`src/rtl/y86_pkg.sv`:
```
// Shared Y86 register codes, controller state encoding and default data width.
package y86_pkg;

    localparam int unsigned DEF_WIDTH = 64;

    localparam logic [3:0] RRAX   = 4'h0;
    localparam logic [3:0] RRCX   = 4'h1;
    localparam logic [3:0] RRDX   = 4'h2;
    localparam logic [3:0] RRBX   = 4'h3;
    localparam logic [3:0] RRSP   = 4'h4;
    localparam logic [3:0] RRBP   = 4'h5;
    localparam logic [3:0] RRSI   = 4'h6;
    localparam logic [3:0] RRDI   = 4'h7;
    localparam logic [3:0] R8     = 4'h8;
    localparam logic [3:0] R9     = 4'h9;
    localparam logic [3:0] R10    = 4'hA;
    localparam logic [3:0] R11    = 4'hB;
    localparam logic [3:0] R12    = 4'hC;
    localparam logic [3:0] R13    = 4'hD;
    localparam logic [3:0] R14    = 4'hE;
    localparam logic [3:0] RRNONE = 4'hF;

    localparam logic [1:0] INIT  = 2'd0;
    localparam logic [1:0] RUN   = 2'd1;
    localparam logic [1:0] FORCE = 2'd2;

endpackage

```
`src/rtl/regfile_port_ctrl_if.sv`:
```
// Debug requester handshake: valid/ready request channel plus registered read return.
interface regfile_port_ctrl_if
    import y86_pkg::*;
#(
    parameter int unsigned WIDTH = DEF_WIDTH
);
    logic             dbg_valid;
    logic             dbg_ready;
    logic             dbg_write;
    logic [3:0]       dbg_reg;
    logic [WIDTH-1:0] dbg_wdata;
    logic             dbg_rvalid;
    logic [WIDTH-1:0] dbg_rdata;

    modport master (
        output dbg_valid, dbg_write, dbg_reg, dbg_wdata,
        input  dbg_ready, dbg_rvalid, dbg_rdata
    );

    modport slave (
        input  dbg_valid, dbg_write, dbg_reg, dbg_wdata,
        output dbg_ready, dbg_rvalid, dbg_rdata
    );
endinterface

```
`src/rtl/regfile_port_ctrl.sv`:
```
// Owns the register file write ports and read port A: clears r0..r14 after reset, then
// arbitrates between the pipeline and a debug requester, escalating to a stall on starvation.
module regfile_port_ctrl
    import y86_pkg::*;
#(
    parameter int unsigned WIDTH    = DEF_WIDTH,
    parameter int unsigned NREGS    = 15,
    parameter int unsigned MAX_WAIT = 8,
    parameter int unsigned WCNT_W   = 4
) (
    input  logic              clock,
    input  logic              reset,
    input  logic [3:0]        p_dstE,
    input  logic [WIDTH-1:0]  p_valE,
    input  logic [3:0]        p_dstM,
    input  logic [WIDTH-1:0]  p_valM,
    input  logic [3:0]        p_srcA,
    output logic [WIDTH-1:0]  p_valA,
    input  logic              pipe_idle,
    output logic              stall_req,
    output logic [3:0]        rf_dstE,
    output logic [WIDTH-1:0]  rf_valE,
    output logic [3:0]        rf_dstM,
    output logic [WIDTH-1:0]  rf_valM,
    output logic [3:0]        rf_srcA,
    input  logic [WIDTH-1:0]  rf_valA,
    output logic              init_done,
    regfile_port_ctrl_if.slave dbg
);

    logic [1:0]        state_q, state_d;
    logic [3:0]        init_cnt_q, init_cnt_d;
    logic [WCNT_W-1:0] wait_cnt_q, wait_cnt_d;
    logic              init_done_q, init_done_d;
    logic              rvalid_q, rvalid_d;
    logic [WIDTH-1:0]  rdata_q, rdata_d;

    logic dbg_ready;
    logic xfer;
    logic wr_ok;
    logic rd_ok;

    assign p_valA         = rf_valA;
    assign init_done      = init_done_q;
    assign dbg.dbg_ready  = dbg_ready;
    assign dbg.dbg_rvalid = rvalid_q;
    assign dbg.dbg_rdata  = rdata_q;

    // Port muxing and handshake.
    always_comb begin
        rf_dstE   = p_dstE;
        rf_valE   = p_valE;
        rf_dstM   = p_dstM;
        rf_valM   = p_valM;
        rf_srcA   = p_srcA;
        stall_req = 1'b0;
        dbg_ready = 1'b0;
        wr_ok     = dbg.dbg_write & (p_dstE == RRNONE) & (p_dstM == RRNONE);
        rd_ok     = ~dbg.dbg_write & (p_srcA == RRNONE);

        case (state_q)
            RUN: begin
                dbg_ready = dbg.dbg_valid & (pipe_idle | wr_ok | rd_ok);
            end
            FORCE: begin
                stall_req = 1'b1;
                dbg_ready = dbg.dbg_valid & pipe_idle;
            end
            default: begin
                rf_dstE   = init_cnt_q;
                rf_valE   = '0;
                rf_dstM   = RRNONE;
                rf_valM   = '0;
                rf_srcA   = RRNONE;
                stall_req = 1'b1;
            end
        endcase

        xfer = dbg.dbg_valid & dbg_ready;

        if (xfer) begin
            if (dbg.dbg_write) begin
                rf_dstE = dbg.dbg_reg;
                rf_valE = dbg.dbg_wdata;
                rf_dstM = RRNONE;
            end else begin
                rf_srcA = dbg.dbg_reg;
            end
        end
    end

    // Sequencing, starvation counter and read-data capture.
    always_comb begin
        state_d     = state_q;
        init_cnt_d  = init_cnt_q;
        wait_cnt_d  = wait_cnt_q;
        init_done_d = init_done_q;
        rvalid_d    = xfer & ~dbg.dbg_write;
        rdata_d     = rdata_q;

        // Code F has no backing register, so its read value is defined as zero here.
        if (xfer && !dbg.dbg_write) begin
            rdata_d = (dbg.dbg_reg == RRNONE) ? '0 : rf_valA;
        end

        case (state_q)
            RUN: begin
                if (!dbg.dbg_valid || xfer) begin
                    wait_cnt_d = '0;
                end else begin
                    wait_cnt_d = wait_cnt_q + 1'b1;
                    if (wait_cnt_d == WCNT_W'(MAX_WAIT)) begin
                        state_d = FORCE;
                    end
                end
            end
            FORCE: begin
                if (!dbg.dbg_valid || xfer) begin
                    wait_cnt_d = '0;
                    state_d    = RUN;
                end
            end
            default: begin
                wait_cnt_d = '0;
                init_cnt_d = init_cnt_q + 1'b1;
                if (init_cnt_q == 4'(NREGS - 1)) begin
                    state_d     = RUN;
                    init_done_d = 1'b1;
                end
            end
        endcase
    end

    always_ff @(posedge clock or negedge reset) begin
        if (!reset) begin
            state_q     <= INIT;
            init_cnt_q  <= '0;
            wait_cnt_q  <= '0;
            init_done_q <= 1'b0;
            rvalid_q    <= 1'b0;
            rdata_q     <= '0;
        end else begin
            state_q     <= state_d;
            init_cnt_q  <= init_cnt_d;
            wait_cnt_q  <= wait_cnt_d;
            init_done_q <= init_done_d;
            rvalid_q    <= rvalid_d;
            rdata_q     <= rdata_d;
        end
    end

endmodule
```
`src/flat_wrapper.sv`:
```
// flat-port wrapper written by rule: the top's interface ports become plain ports
module regfile_port_ctrl_flat import y86_pkg::*;
#(
    parameter int unsigned WIDTH    = DEF_WIDTH,
    parameter int unsigned NREGS    = 15,
    parameter int unsigned MAX_WAIT = 8,
    parameter int unsigned WCNT_W   = 4
)
  (clock, reset, p_dstE, p_valE, p_dstM, p_valM, p_srcA, p_valA, pipe_idle, stall_req, rf_dstE, rf_valE, rf_dstM, rf_valM, rf_srcA, rf_valA, init_done, dbg_dbg_valid, dbg_dbg_write, dbg_dbg_reg, dbg_dbg_wdata, dbg_dbg_ready, dbg_dbg_rvalid, dbg_dbg_rdata);
  regfile_port_ctrl_if #(.WIDTH(WIDTH)) dbg_i ();
  input  logic clock;
  input  logic reset;
  input  logic [3:0] p_dstE;
  input  logic [WIDTH-1:0] p_valE;
  input  logic [3:0] p_dstM;
  input  logic [WIDTH-1:0] p_valM;
  input  logic [3:0] p_srcA;
  output logic [WIDTH-1:0] p_valA;
  input  logic pipe_idle;
  output logic stall_req;
  output logic [3:0] rf_dstE;
  output logic [WIDTH-1:0] rf_valE;
  output logic [3:0] rf_dstM;
  output logic [WIDTH-1:0] rf_valM;
  output logic [3:0] rf_srcA;
  input  logic [WIDTH-1:0] rf_valA;
  output logic init_done;
  input wire logic [$bits(dbg_i.dbg_valid)-1:0] dbg_dbg_valid;
  input wire logic [$bits(dbg_i.dbg_write)-1:0] dbg_dbg_write;
  input wire logic [$bits(dbg_i.dbg_reg)-1:0] dbg_dbg_reg;
  input wire logic [$bits(dbg_i.dbg_wdata)-1:0] dbg_dbg_wdata;
  output wire logic [$bits(dbg_i.dbg_ready)-1:0] dbg_dbg_ready;
  output wire logic [$bits(dbg_i.dbg_rvalid)-1:0] dbg_dbg_rvalid;
  output wire logic [$bits(dbg_i.dbg_rdata)-1:0] dbg_dbg_rdata;
  assign dbg_i.dbg_valid = dbg_dbg_valid;
  assign dbg_i.dbg_write = dbg_dbg_write;
  assign dbg_i.dbg_reg = dbg_dbg_reg;
  assign dbg_i.dbg_wdata = dbg_dbg_wdata;
  assign dbg_dbg_ready = dbg_i.dbg_ready;
  assign dbg_dbg_rvalid = dbg_i.dbg_rvalid;
  assign dbg_dbg_rdata = dbg_i.dbg_rdata;
  regfile_port_ctrl #(.WIDTH(WIDTH), .NREGS(NREGS), .MAX_WAIT(MAX_WAIT), .WCNT_W(WCNT_W)) u_core (.clock(clock), .reset(reset), .p_dstE(p_dstE), .p_valE(p_valE), .p_dstM(p_dstM), .p_valM(p_valM), .p_srcA(p_srcA), .p_valA(p_valA), .pipe_idle(pipe_idle), .stall_req(stall_req), .rf_dstE(rf_dstE), .rf_valE(rf_valE), .rf_dstM(rf_dstM), .rf_valM(rf_valM), .rf_srcA(rf_srcA), .rf_valA(rf_valA), .init_done(init_done), .dbg(dbg_i));
endmodule
```
`config.mk`:
```
export PLATFORM = asap7
export DESIGN_NAME = regfile_port_ctrl_flat
export DESIGN_NICKNAME = d
export VERILOG_FILES = /design/src/rtl/y86_pkg.sv /design/src/rtl/regfile_port_ctrl_if.sv /design/src/rtl/regfile_port_ctrl.sv /design/src/flat_wrapper.sv
export SDC_FILE = /design/constraint.sdc
export NUM_CORES = 1
export LEC_CHECK = 0
export ABC_AREA = 1
export BUFFER_PORTS_ARGS = -buffer_cell BUFx2_ASAP7_75t_R
export CAP_MARGIN = 30
export CORE_AREA = 0.8 0.8 17.9 18.1
export CORNER = TC
export DETAILED_ROUTE_END_ITERATION = 6
export DIE_AREA = 0 0 18.7 18.9
export PLACE_DENSITY = 0.72
export SETUP_SLACK_MARGIN = 40.0
export SYNTH_ARGS = -nofsm -noshare
export SYNTH_HDL_FRONTEND = slang
export SYNTH_SLANG_ARGS = --single-unit
```
`constraint.sdc`:
```
# times in ps, capacitances in fF
create_clock -name clock -period 410 [get_ports clock]
set_clock_uncertainty 15 [all_clocks]
set_input_delay 0 -clock clock [delete_from_list [all_inputs] [get_ports clock]]
set_output_delay 0 -clock clock [all_outputs]
set_load 0.5 [all_outputs]
```
==> impl_metrics.py, run 1 <==
metrics = {
    "cts": {
        "root_buffer": "BUFx4",
        "path_clk_slew_ps": 27,
        "clock_path_buffers": 2,
        "cts_max_level": 3,
        "cts_sinks": 76,
        "tritoncts": "built",
        "clk_latency_ps": 66,
        "numCtsBuffers": 9,
    },
    "setup_path": {
        "critPathKind": "flip-flop to output pin",
        "cp_max_fo": 56,
        "crit_family": "buffers and inverters",
        "cp.required_ps": 395,
        "endpoint_kind": "output pin",
        "ff2ff_path_depth": 13,
        "crit_buf_inv": 5,
        "critical_path.startpoint_type": "flip-flop",
        "crit_chain": "BUFx3 > NOR2x2 > NOR2x2 > BUFx6f > INVx8 > BUFx8 > AND2x4 > BUFx2",
        "r2r_setup_slack_ps": 45,
        "arrival_ps": 377,
        "cp-startpoint": "u_core.state_q[1]",
        "slowest_stage": "DFFASRHQNx1",
        "max_stage_delay_ps": 71,
        "crit_top_cell": "NOR2x2",
        "reg2reg_from": "u_core.state_q[1]",
        "crit_cells": 8,
    },
    "synth": {
        "ys_types": 28,
        "syn_area_per_cell_um2": 0.123,
        "syn-cell-area_um2": 102,
        "ys_async_sr_fraction": 1.00,
        "postSynthCellCount": 827,
        "seq_area_frac_synth": 0.283,
        "synth_flop_cell": "DFFASRHQNx1",
        "synth_seq_cells": 76,
        "ys_warn_count": 1,
    },
    "finish": {
        "diodes": 0,
        "syn2layout_area_growth_pct": 72.8,
        "nets": 1970,
        "drive_gt1_frac": 0.661,
        "final_cell_mix": "BUFx2 (772), INVx1 (150), OAI21x1 (145), NAND2x2 (122), NAND2x1 (101)",
        "final_common_cell": "BUFx2",
        "finalNonFillerCells": 1826,
    },
    "sta": {
        "max_slew_margin": 0.358,
        "hold_violations": 0,
        "setup_tns_ps": 0,
        "max_freq_mhz": 2550,
        "drv_slew": 0,
        "worstMarginPinSlew_ps": 205,
        "rsz0062_at_grt": "yes",
        "setup_violations": 0,
        "period_share": 0.956,
        "period_minus_slack_ps": 392,
    },
    "routing": {
        "wl_um": 3830,
        "drt.antenna.violating_nets": 0,
        "drt_first_pass_iters": 4,
        "drt-initial-drc-count": 151,
        "remaining_drc_errors": 0,
        "vias_per_cell": 6.01,
        "avgRoutedWirePerCell_um": 2.10,
        "dr_total_vias": 10967,
    },
    "global_route": {
        "grt_overflow": 0,
        "grt_max_degree": 65,
        "grt_pass1_vias": 10579,
        "grt_usage": 0.120,
        "grt_pass1_wl_um": 5370,
    },
    "power_and_ir_drop": {
        "switching_share": 0.418,
        "comb_power_share": 0.765,
        "pwr-share-seq": 0.172,
        "leakagePower_nw": 158,
        "ir_drop_mv": 5.97,
        "power_mw": 2.22,
        "p_sw_mw": 0.929,
        "internal_power_mw": 1.29,
        "p_clk_frac": 0.063,
        "power.density_nw_per_um2": 12600,
    },
    "placement": {
        "post-dp-hpwl_um": 2620,
        "gp_congestion": 0.671,
        "placed_cells": 1484,
        "numPortBuffers": 548,
    },
    "floorplanning": {
        "die_h_um": 18.9,
        "initial_core_util": 0.346,
        "dieWidth_um": 18.7,
        "dieArea_um2": 353,
        "ios": 549,
        "core_um2": 295,
        "rows": 64,
    },
    "run_status": {
        "status": "finished clean",
    },
    "hold_path": {
        "hold_path_class": "primary input to flip-flop",
        "hold-path-cell-count": 8,
        "min_from": "pipe_idle",
    },
    "job": {
        "drv_cap": 0,
    },
}
==> metrics by stage <==
step	setup slack (ps)	area (µm²)	utilization	hold slack, ps
after floorplan	108	105	-	-36.2
after global placement	52.4	140	0.474	13.5
after detailed placement	46.6	140	0.474	13.9
after CTS	33.6	165	0.561	0.113
after global routing	7.26	176	0.598	0.706
final	17.9	176	0.598	2.19
==> Yosys cell counts (3+ instances only) <==
cell	number	area, µm²
NAND2x1	111	9.71
NAND2x2	112	16.3
OR3x1	4	0.350
NOR2x1	8	0.700
BUFx2	83	6.05
INVx2	3	0.175
AND2x2	67	5.86
OA21x2	6	0.612
XOR2x2	5	0.802
AO21x1	9	0.787
BUFx3	4	0.350
DFFASRHQNx1	76	28.8
AOI21x1	5	0.583
BUFx6f	4	0.583
OAI21x1	145	16.9
INVx1	151	6.60
NOR2x2	7	1.02
BUFx12f	16	4.20
==> final timing paths <==
kind                                             to
min reg2reg                        u_core.init_done
min in group asynchronous  u_core.dbg.dbg_rdata[15]
max reg2reg                u_core.dbg.dbg_rdata[15]
max in group asynchronous  u_core.dbg.dbg_rdata[46]
min                               u_core.state_q[1]
max                                     rf_valM[45]
==> metal layers <==
layer	part of all wire	wire length, µm	vias to the layer above	global-route usage
M1	-	-	4053	-
M2	0.27	1040	5474	0.213
M3	0.50	1900	1083	0.259
M4	0.16	594	355	0.0572
M5	0.076	291	2	0.0540
M6	0	0	0	0
M7	0	0	-	0
==> sequential cells by signal (all words and copies together), names as in the netlist <==
| name | cells |
|---|---|
| u_core.wait_cnt_q | 4 |
| u_core.dbg.dbg_rvalid | 1 |
| u_core.dbg.dbg_rdata | 64 |
| u_core.init_cnt_q | 4 |
| u_core.init_done | 1 |
| u_core.state_q | 2 |
==> cell families (layout without fill, tap and decap cells) <==
logic type                count (synthesis)  after routing  share of synthesized area
and+or+nand+nor                         316            316                      0.344
buffers and inverters                   263           1059                      0.179
AOI/OAI and AO/OA                       165            165                      0.185
DFF                                      76             76                      0.283
xor gates and xnor gates                  6              6                    0.00944
other                                     1             76                   0.000429
==> what timing repair did <==
item	CTS	global route
resized for setup	45	166
hold endpoints to repair	115	0
setup buffers	15	23
setup endpoints to repair	128	172
cloned	7	12
pin swaps	4	80
hold buffers	269	0
==> power by group through the flow <==
stage | sequential (mW) | combinational, mW | clock [mW]
finish | 0.383 | 1.70 | 0.141
global route | 0.388 | 1.77 | 0.149
CTS | 0.381 | 1.47 | 0.141
detailed placement | 0.391 | 1.25 | 0
global placement | 0.389 | 1.24 | 0
floorplan | 0.386 | 0.885 | 0
==> worst reg2reg max path: stages (launching register included) <==
cell and delay (ps):
DFFASRHQNx1 71, BUFx3 26, NOR2x2 15, OAI21x1 24, NAND2x2 17, BUFx6f 20
NOR2x2 15, NAND2x2 13, BUFx6f 21, BUFx6f 21, BUFx3 24, BUFx10 29
OAI21x1 16, BUFx2 20
==> layout make-up <==
class                      count  area (µm²)
clock inverter                 6       0.598
timing repair buffer         887        72.8
multi-input combinational    487        58.8
clock buffer                  10       0.991
sequential                    76        28.8
fill                        1237         119
tie                           76        3.32
tap                          128        3.73
timing repair inverter         1      0.0875
inverter                     155        7.00
(Power assumes the default switching activity.)
==> run 2, diff against run 1 <==
--- a/config.mk
+++ b/config.mk
@@ -13,7 +13,7 @@
 export DETAILED_ROUTE_END_ITERATION = 6
 export DIE_AREA = 0 0 18.7 18.9
 export PLACE_DENSITY = 0.72
-export SETUP_SLACK_MARGIN = 40.0
+export SETUP_SLACK_MARGIN = 20.0
 export SYNTH_ARGS = -nofsm -noshare
 export SYNTH_HDL_FRONTEND = slang
 export SYNTH_SLANG_ARGS = --single-unit
==> impl_metrics.py, run 2 (same netlist as run 1, synthesis figures left out) <==
metrics = {
    "power_and_ir_drop": {
        "leakagePower_nw": 140,
        "ir_drop_mv": 4.54,
        "power.density_nw_per_um2": 12300,
    },
    "setup_path": {
        "crit_buf_inv": 5,
        "cp.required_ps": 395,
        "critPathKind": "flip-flop to output pin",
        "max_stage_delay_ps": 69,
        "endpoint_kind": "output pin",
        "crit_family": "buffers and inverters",
        "slowest_stage": "DFFASRHQNx1",
        "critical_path.startpoint_type": "flip-flop",
        "crit_chain": "BUFx3 > NOR2x2 > OAI21x1 > NAND2x2 > NOR2x2 > BUFx6f > NAND2x2 > BUFx3 > BUFx2 > OAI21x1 > BUFx2",
        "cp_max_fo": 5,
        "arrival_ps": 367,
    },
    "sta": {
        "rsz0062_at_grt": "yes",
        "hold_violations": 0,
        "period_share": 0.931,
        "setup_tns_ps": 0,
        "max_freq_mhz": 2620,
        "max_slew_margin": 0.329,
        "worstMarginPinSlew_ps": 215,
        "period_minus_slack_ps": 382,
        "drv_slew": 0,
        "setup_violations": 0,
    },
    "floorplanning": {
        "ios": 549,
        "core_um2": 295,
        "die_h_um": 18.9,
        "dieWidth_um": 18.7,
        "dieArea_um2": 353,
        "rows": 64,
        "initial_core_util": 0.346,
    },
    "routing": {
        "drt.antenna.violating_nets": 0,
        "maxUsedRoutingLayer": "M7",
        "dr_total_vias": 10515,
        "remaining_drc_errors": 0,
        "vias_per_cell": 5.84,
        "wl_m4_um": 535,
        "wl_m2_um": 975,
        "drt-initial-drc-count": 156,
        "drt_first_pass_iters": 4,
        "wl_um": 3600,
        "routed-wl-m3_um": 1780,
        "avgRoutedWirePerCell_um": 2.00,
    },
    "cts": {
        "cts_sinks": 76,
        "clock_path_buffers": 2,
        "cts_max_level": 3,
        "numCtsBuffers": 9,
        "path_clk_slew_ps": 27,
        "clk_latency_ps": 66,
        "tritoncts": "built",
        "root_buffer": "BUFx4",
    },
    "global_route": {
        "grt_overflow": 0,
        "grt_max_degree": 65,
        "grt_pass1_wl_um": 5280,
        "grt_usage": 0.117,
        "grt_pass1_vias": 10494,
    },
    "finish": {
        "final_common_cell": "BUFx2",
        "largest_register_ffs": 64,
        "diodes": 0,
        "nets": 1944,
        "fin_area_um2": 168,
        "drive_gt1_frac": 0.656,
        "syn2layout_area_growth_pct": 64.4,
        "final_cell_mix": "BUFx2 (794), INVx1 (151), OAI21x1 (145), NAND2x2 (125), NAND2x1 (98)",
    },
    "hold_path": {
        "hold_path_class": "primary input to flip-flop",
    },
    "run_status": {
        "status": "finished clean",
    },
    "job": {
        "drv_cap": 0,
    },
    "placement": {
        "dpl_cell_area_um2": 140,
        "numPortBuffers": 548,
        "post-dp-hpwl_um": 2620,
        "gp_congestion": 0.671,
    },
}
-- run 2: timing repair --
action / in CTS / in global routing
gates resized for setup: 18 / 78
cloned: 1 / 9
endpoints found under the hold margin: 115 / 0
setup buffers: 7 / 14
setup endpoints to repair: 128 / 96
hold buffers: 269 / 0
pin swaps: 2 / 19
-- run 2: tightest hold or removal path: stages --
cell,delay [ps]
BUFx2,13
BUFx2,18
AOI21x1,9
OAI21x1,11
BUFx2,18
OAI21x1,9
NAND2x1,11
AOI21x1,10
-- run 2: metal layers --
| metal | GRT usage | up-vias |
|---|---|---|
| M7 | 0 | - |
| M6 | 0 | 2 |
| M5 | 0.0563 | 2 |
| M4 | 0.0545 | 364 |
| M3 | 0.254 | 998 |
| M2 | 0.207 | 5148 |
| M1 | - | 4001 |
-- run 2: metrics by stage --
step            util  hold WS (ps)  total power, mW  std cells  setup WS [ps]
2_1_floorplan      -         -36.2             1.27        902            108
3_3_place_gp   0.474          13.5             1.63       1484           52.4
5_1_grt        0.568          1.13             2.15       1800           11.2
3_5_place_dp   0.474          13.9             1.64       1484           46.6
6_report       0.568         0.354             2.07       1800           28.3
4_1_cts        0.551         0.113             1.94       1777           15.5
-- run 2: power breakdown --
part	internal, mW	switching, mW
Combinational	0.785	0.757
Clock	0.0505	0.0910
Sequential	0.346	0.0362
Total	1.18	0.884
-- run 2: cell type report --
| cell class | instances | area [µm²] |
|---|---|---|
| Timing Repair Buffer | 862 | 67.5 |
| Clock buffer | 10 | 0.991 |
| Multi-Input combinational cell | 487 | 55.8 |
| Fill cell | 1308 | 127 |
| Sequential cell | 76 | 28.8 |
| Tie cell | 76 | 3.32 |
| Clock inverter | 6 | 0.598 |
| Inverter | 155 | 6.88 |
| Tap cell | 128 | 3.73 |
-- run 2: path summary, 6_finish.rpt --
path                                         from                       end  slack, ps  depth (start not counted)
worst max register to register  u_core.state_q[1]  u_core.dbg.dbg_rdata[55]         32                         11
max in group asynchronous                   reset  u_core.dbg.dbg_rdata[46]        297                          6
worst min register to register   u_core.init_done          u_core.init_done         40                          1
min in group asynchronous                   reset  u_core.dbg.dbg_rdata[15]         14                          7
worst max-delay path            u_core.state_q[1]                rf_valE[1]         28                         11
worst min-delay path                    pipe_idle         u_core.state_q[1]        0.4                          8
==> run 3, diff against run 2 <==
==> constraint.sdc (replaced) <==
# times in ps, capacitances in fF
create_clock -name clock -period 360 [get_ports clock]
set_clock_uncertainty 15 [all_clocks]
set_input_delay 0 -clock clock [delete_from_list [all_inputs] [get_ports clock]]
set_output_delay 0 -clock clock [all_outputs]
set_load 0.5 [all_outputs]
==> impl_metrics.py, run 3 (same netlist as run 1, synthesis figures left out) <==
metrics = {
    "setup_path": {
        "ff2ff_path_depth": 14,
        "cp_max_fo": 6,
        "critPathKind": "flip-flop to output pin",
        "arrival_ps": 366,
        "endpoint_kind": "output pin",
        "critical_path.startpoint_type": "flip-flop",
        "cp.required_ps": 345,
    },
    "floorplanning": {
        "ios": 549,
        "rows": 64,
        "dieArea_um2": 353,
        "core_um2": 295,
        "die_h_um": 18.9,
        "dieWidth_um": 18.7,
        "initial_core_util": 0.346,
    },
    "routing": {
        "maxUsedRoutingLayer": "M7",
        "vias_per_cell": 6.07,
        "avgRoutedWirePerCell_um": 2.21,
        "drt-initial-drc-count": 157,
        "wl_um": 4100,
        "remaining_drc_errors": 0,
        "wl_m2_um": 1130,
        "wl_m4_um": 561,
        "dr_total_vias": 11237,
        "drt.antenna.violating_nets": 0,
        "drt_first_pass_iters": 4,
        "routed-wl-m3_um": 2100,
    },
    "hold_path": {
        "hold-path-cell-count": 7,
        "hold_path_class": "primary input to flip-flop",
    },
    "global_route": {
        "grt_pass1_wl_um": 5440,
        "grt_usage": 0.122,
        "grt_pass1_vias": 10503,
        "grt_overflow": 0,
        "grt_max_degree": 46,
    },
    "finish": {
        "syn2layout_area_growth_pct": 81.5,
        "final_common_cell": "BUFx2",
        "nets": 1996,
        "final_cell_mix": "BUFx2 (705), INVx1 (149), OAI21x1 (145), NAND2x2 (135), BUFx3 (100)",
        "drive_gt1_frac": 0.673,
        "diodes": 0,
        "final_util": 0.628,
        "finalNonFillerCells": 1852,
        "largest_register_ffs": 64,
    },
    "cts": {
        "clk_latency_ps": 67,
        "root_buffer": "BUFx4",
        "tritoncts": "built",
        "numCtsBuffers": 9,
        "path_clk_slew_ps": 30,
        "cts_sinks": 76,
        "cts_max_level": 3,
        "clock_path_buffers": 2,
    },
    "sta": {
        "period_minus_slack_ps": 381,
        "fin_ws_ps": -21.5,
        "hold-worst-slack_ps": 2.02,
        "max_freq_mhz": 2620,
        "worstMarginPinSlew_ps": 138,
        "drv_slew": 0,
        "setup_violations": 107,
        "max_slew_margin": 0.569,
        "hold_violations": 0,
        "rsz0062_at_grt": "yes",
        "period_share": 1.06,
    },
    "run_status": {
        "status": "finished, violations left",
        "violations": "negative setup slack",
    },
    "power_and_ir_drop": {
        "power.density_nw_per_um2": 14800,
        "leakagePower_nw": 177,
        "power_mw": 2.74,
        "ir_drop_mv": 4.40,
    },
    "placement": {
        "numPortBuffers": 548,
        "placed_cells": 1496,
        "gp_congestion": 0.666,
        "place_ws_ps": 35.1,
        "post-dp-hpwl_um": 2620,
    },
    "job": {
        "drv_cap": 0,
    },
}
[run 3: changes by cell type in the layout (fill, tap and decap cells not counted), sizes merged]
cell	previous run	this run
BUF	872	923
INV	161	162
[run 3: power breakdown]
part / leakage [nW] / switching, mW / internal (mW)
sequential: 12.7 / 0.0455 / 0.394
combinational: 162 / 0.966 / 1.18
clock: 1.88 / 0.104 / 0.0580
total: 177 / 1.12 / 1.63
[run 3: area by class of cell]
| type | count | area [µm²] |
|---|---|---|
| fillers | 1150 | 110 |
| repair buffers | 913 | 81.8 |
| multi-input cells | 487 | 58.7 |
| flip-flops and latches | 76 | 28.8 |
| inverters | 155 | 6.98 |
| well taps | 128 | 3.73 |
| tie cells | 76 | 3.32 |
| clock buffers | 10 | 0.991 |
| clock inverters | 6 | 0.598 |
| repair inverters | 1 | 0.0875 |
[run 3: final timing paths]
check / startpoint / end / slack (ps)
max: u_core.state_q[1] / rf_srcA[0] / -21
min: rf_valA[22] / u_core.dbg.dbg_rdata[22] / 2
max reg2reg: u_core.state_q[1] / u_core.dbg.dbg_rdata[36] / -9
min reg2reg: u_core.init_done / u_core.init_done / 41
max in group asynchronous: reset / u_core.dbg.dbg_rdata[24] / 244
min in group asynchronous: reset / u_core.dbg.dbg_rdata[17] / 14
[run 3: metal layers]
layer / global-route usage / vias up
M2: 0.220 / 5684
M3: 0.263 / 1100
M6: 0 / 2
M1: - / 4105
M4: 0.0561 / 344
M5: 0.0548 / 2
M7: 0 / -
[run 3: metrics by stage]
step                      setup TNS (ps)  area [µm²]
final                               -761         185
after global routing               -2730         185
after CTS                           -660         169
after detailed placement               0         140
after global placement                 0         140
after floorplan                        0         105
[run 3: what timing repair did]
item / CTS / global route
hold buffers: 270 / 1
gates cloned: 6 / 24
resized for setup: 127 / 260
setup buffers: 20 / 19
hold endpoints to repair: 101 / 1
endpoints found under the setup margin: 128 / 190
pin swaps: 8 / 57
[run 3: worst max-delay path, stage by stage (launching register included)]
cell and delay (ps):
DFFASRHQNx1 79, BUFx3 30, INVx3 10, NOR2x2 12, NOR2x2 17, BUFx3 21, BUFx6f 16, NOR2x2 14
NAND2x2 19, BUFx12f 24, BUFx6f 17, NAND2x2 8, OAI21x1 8, BUFx3 20
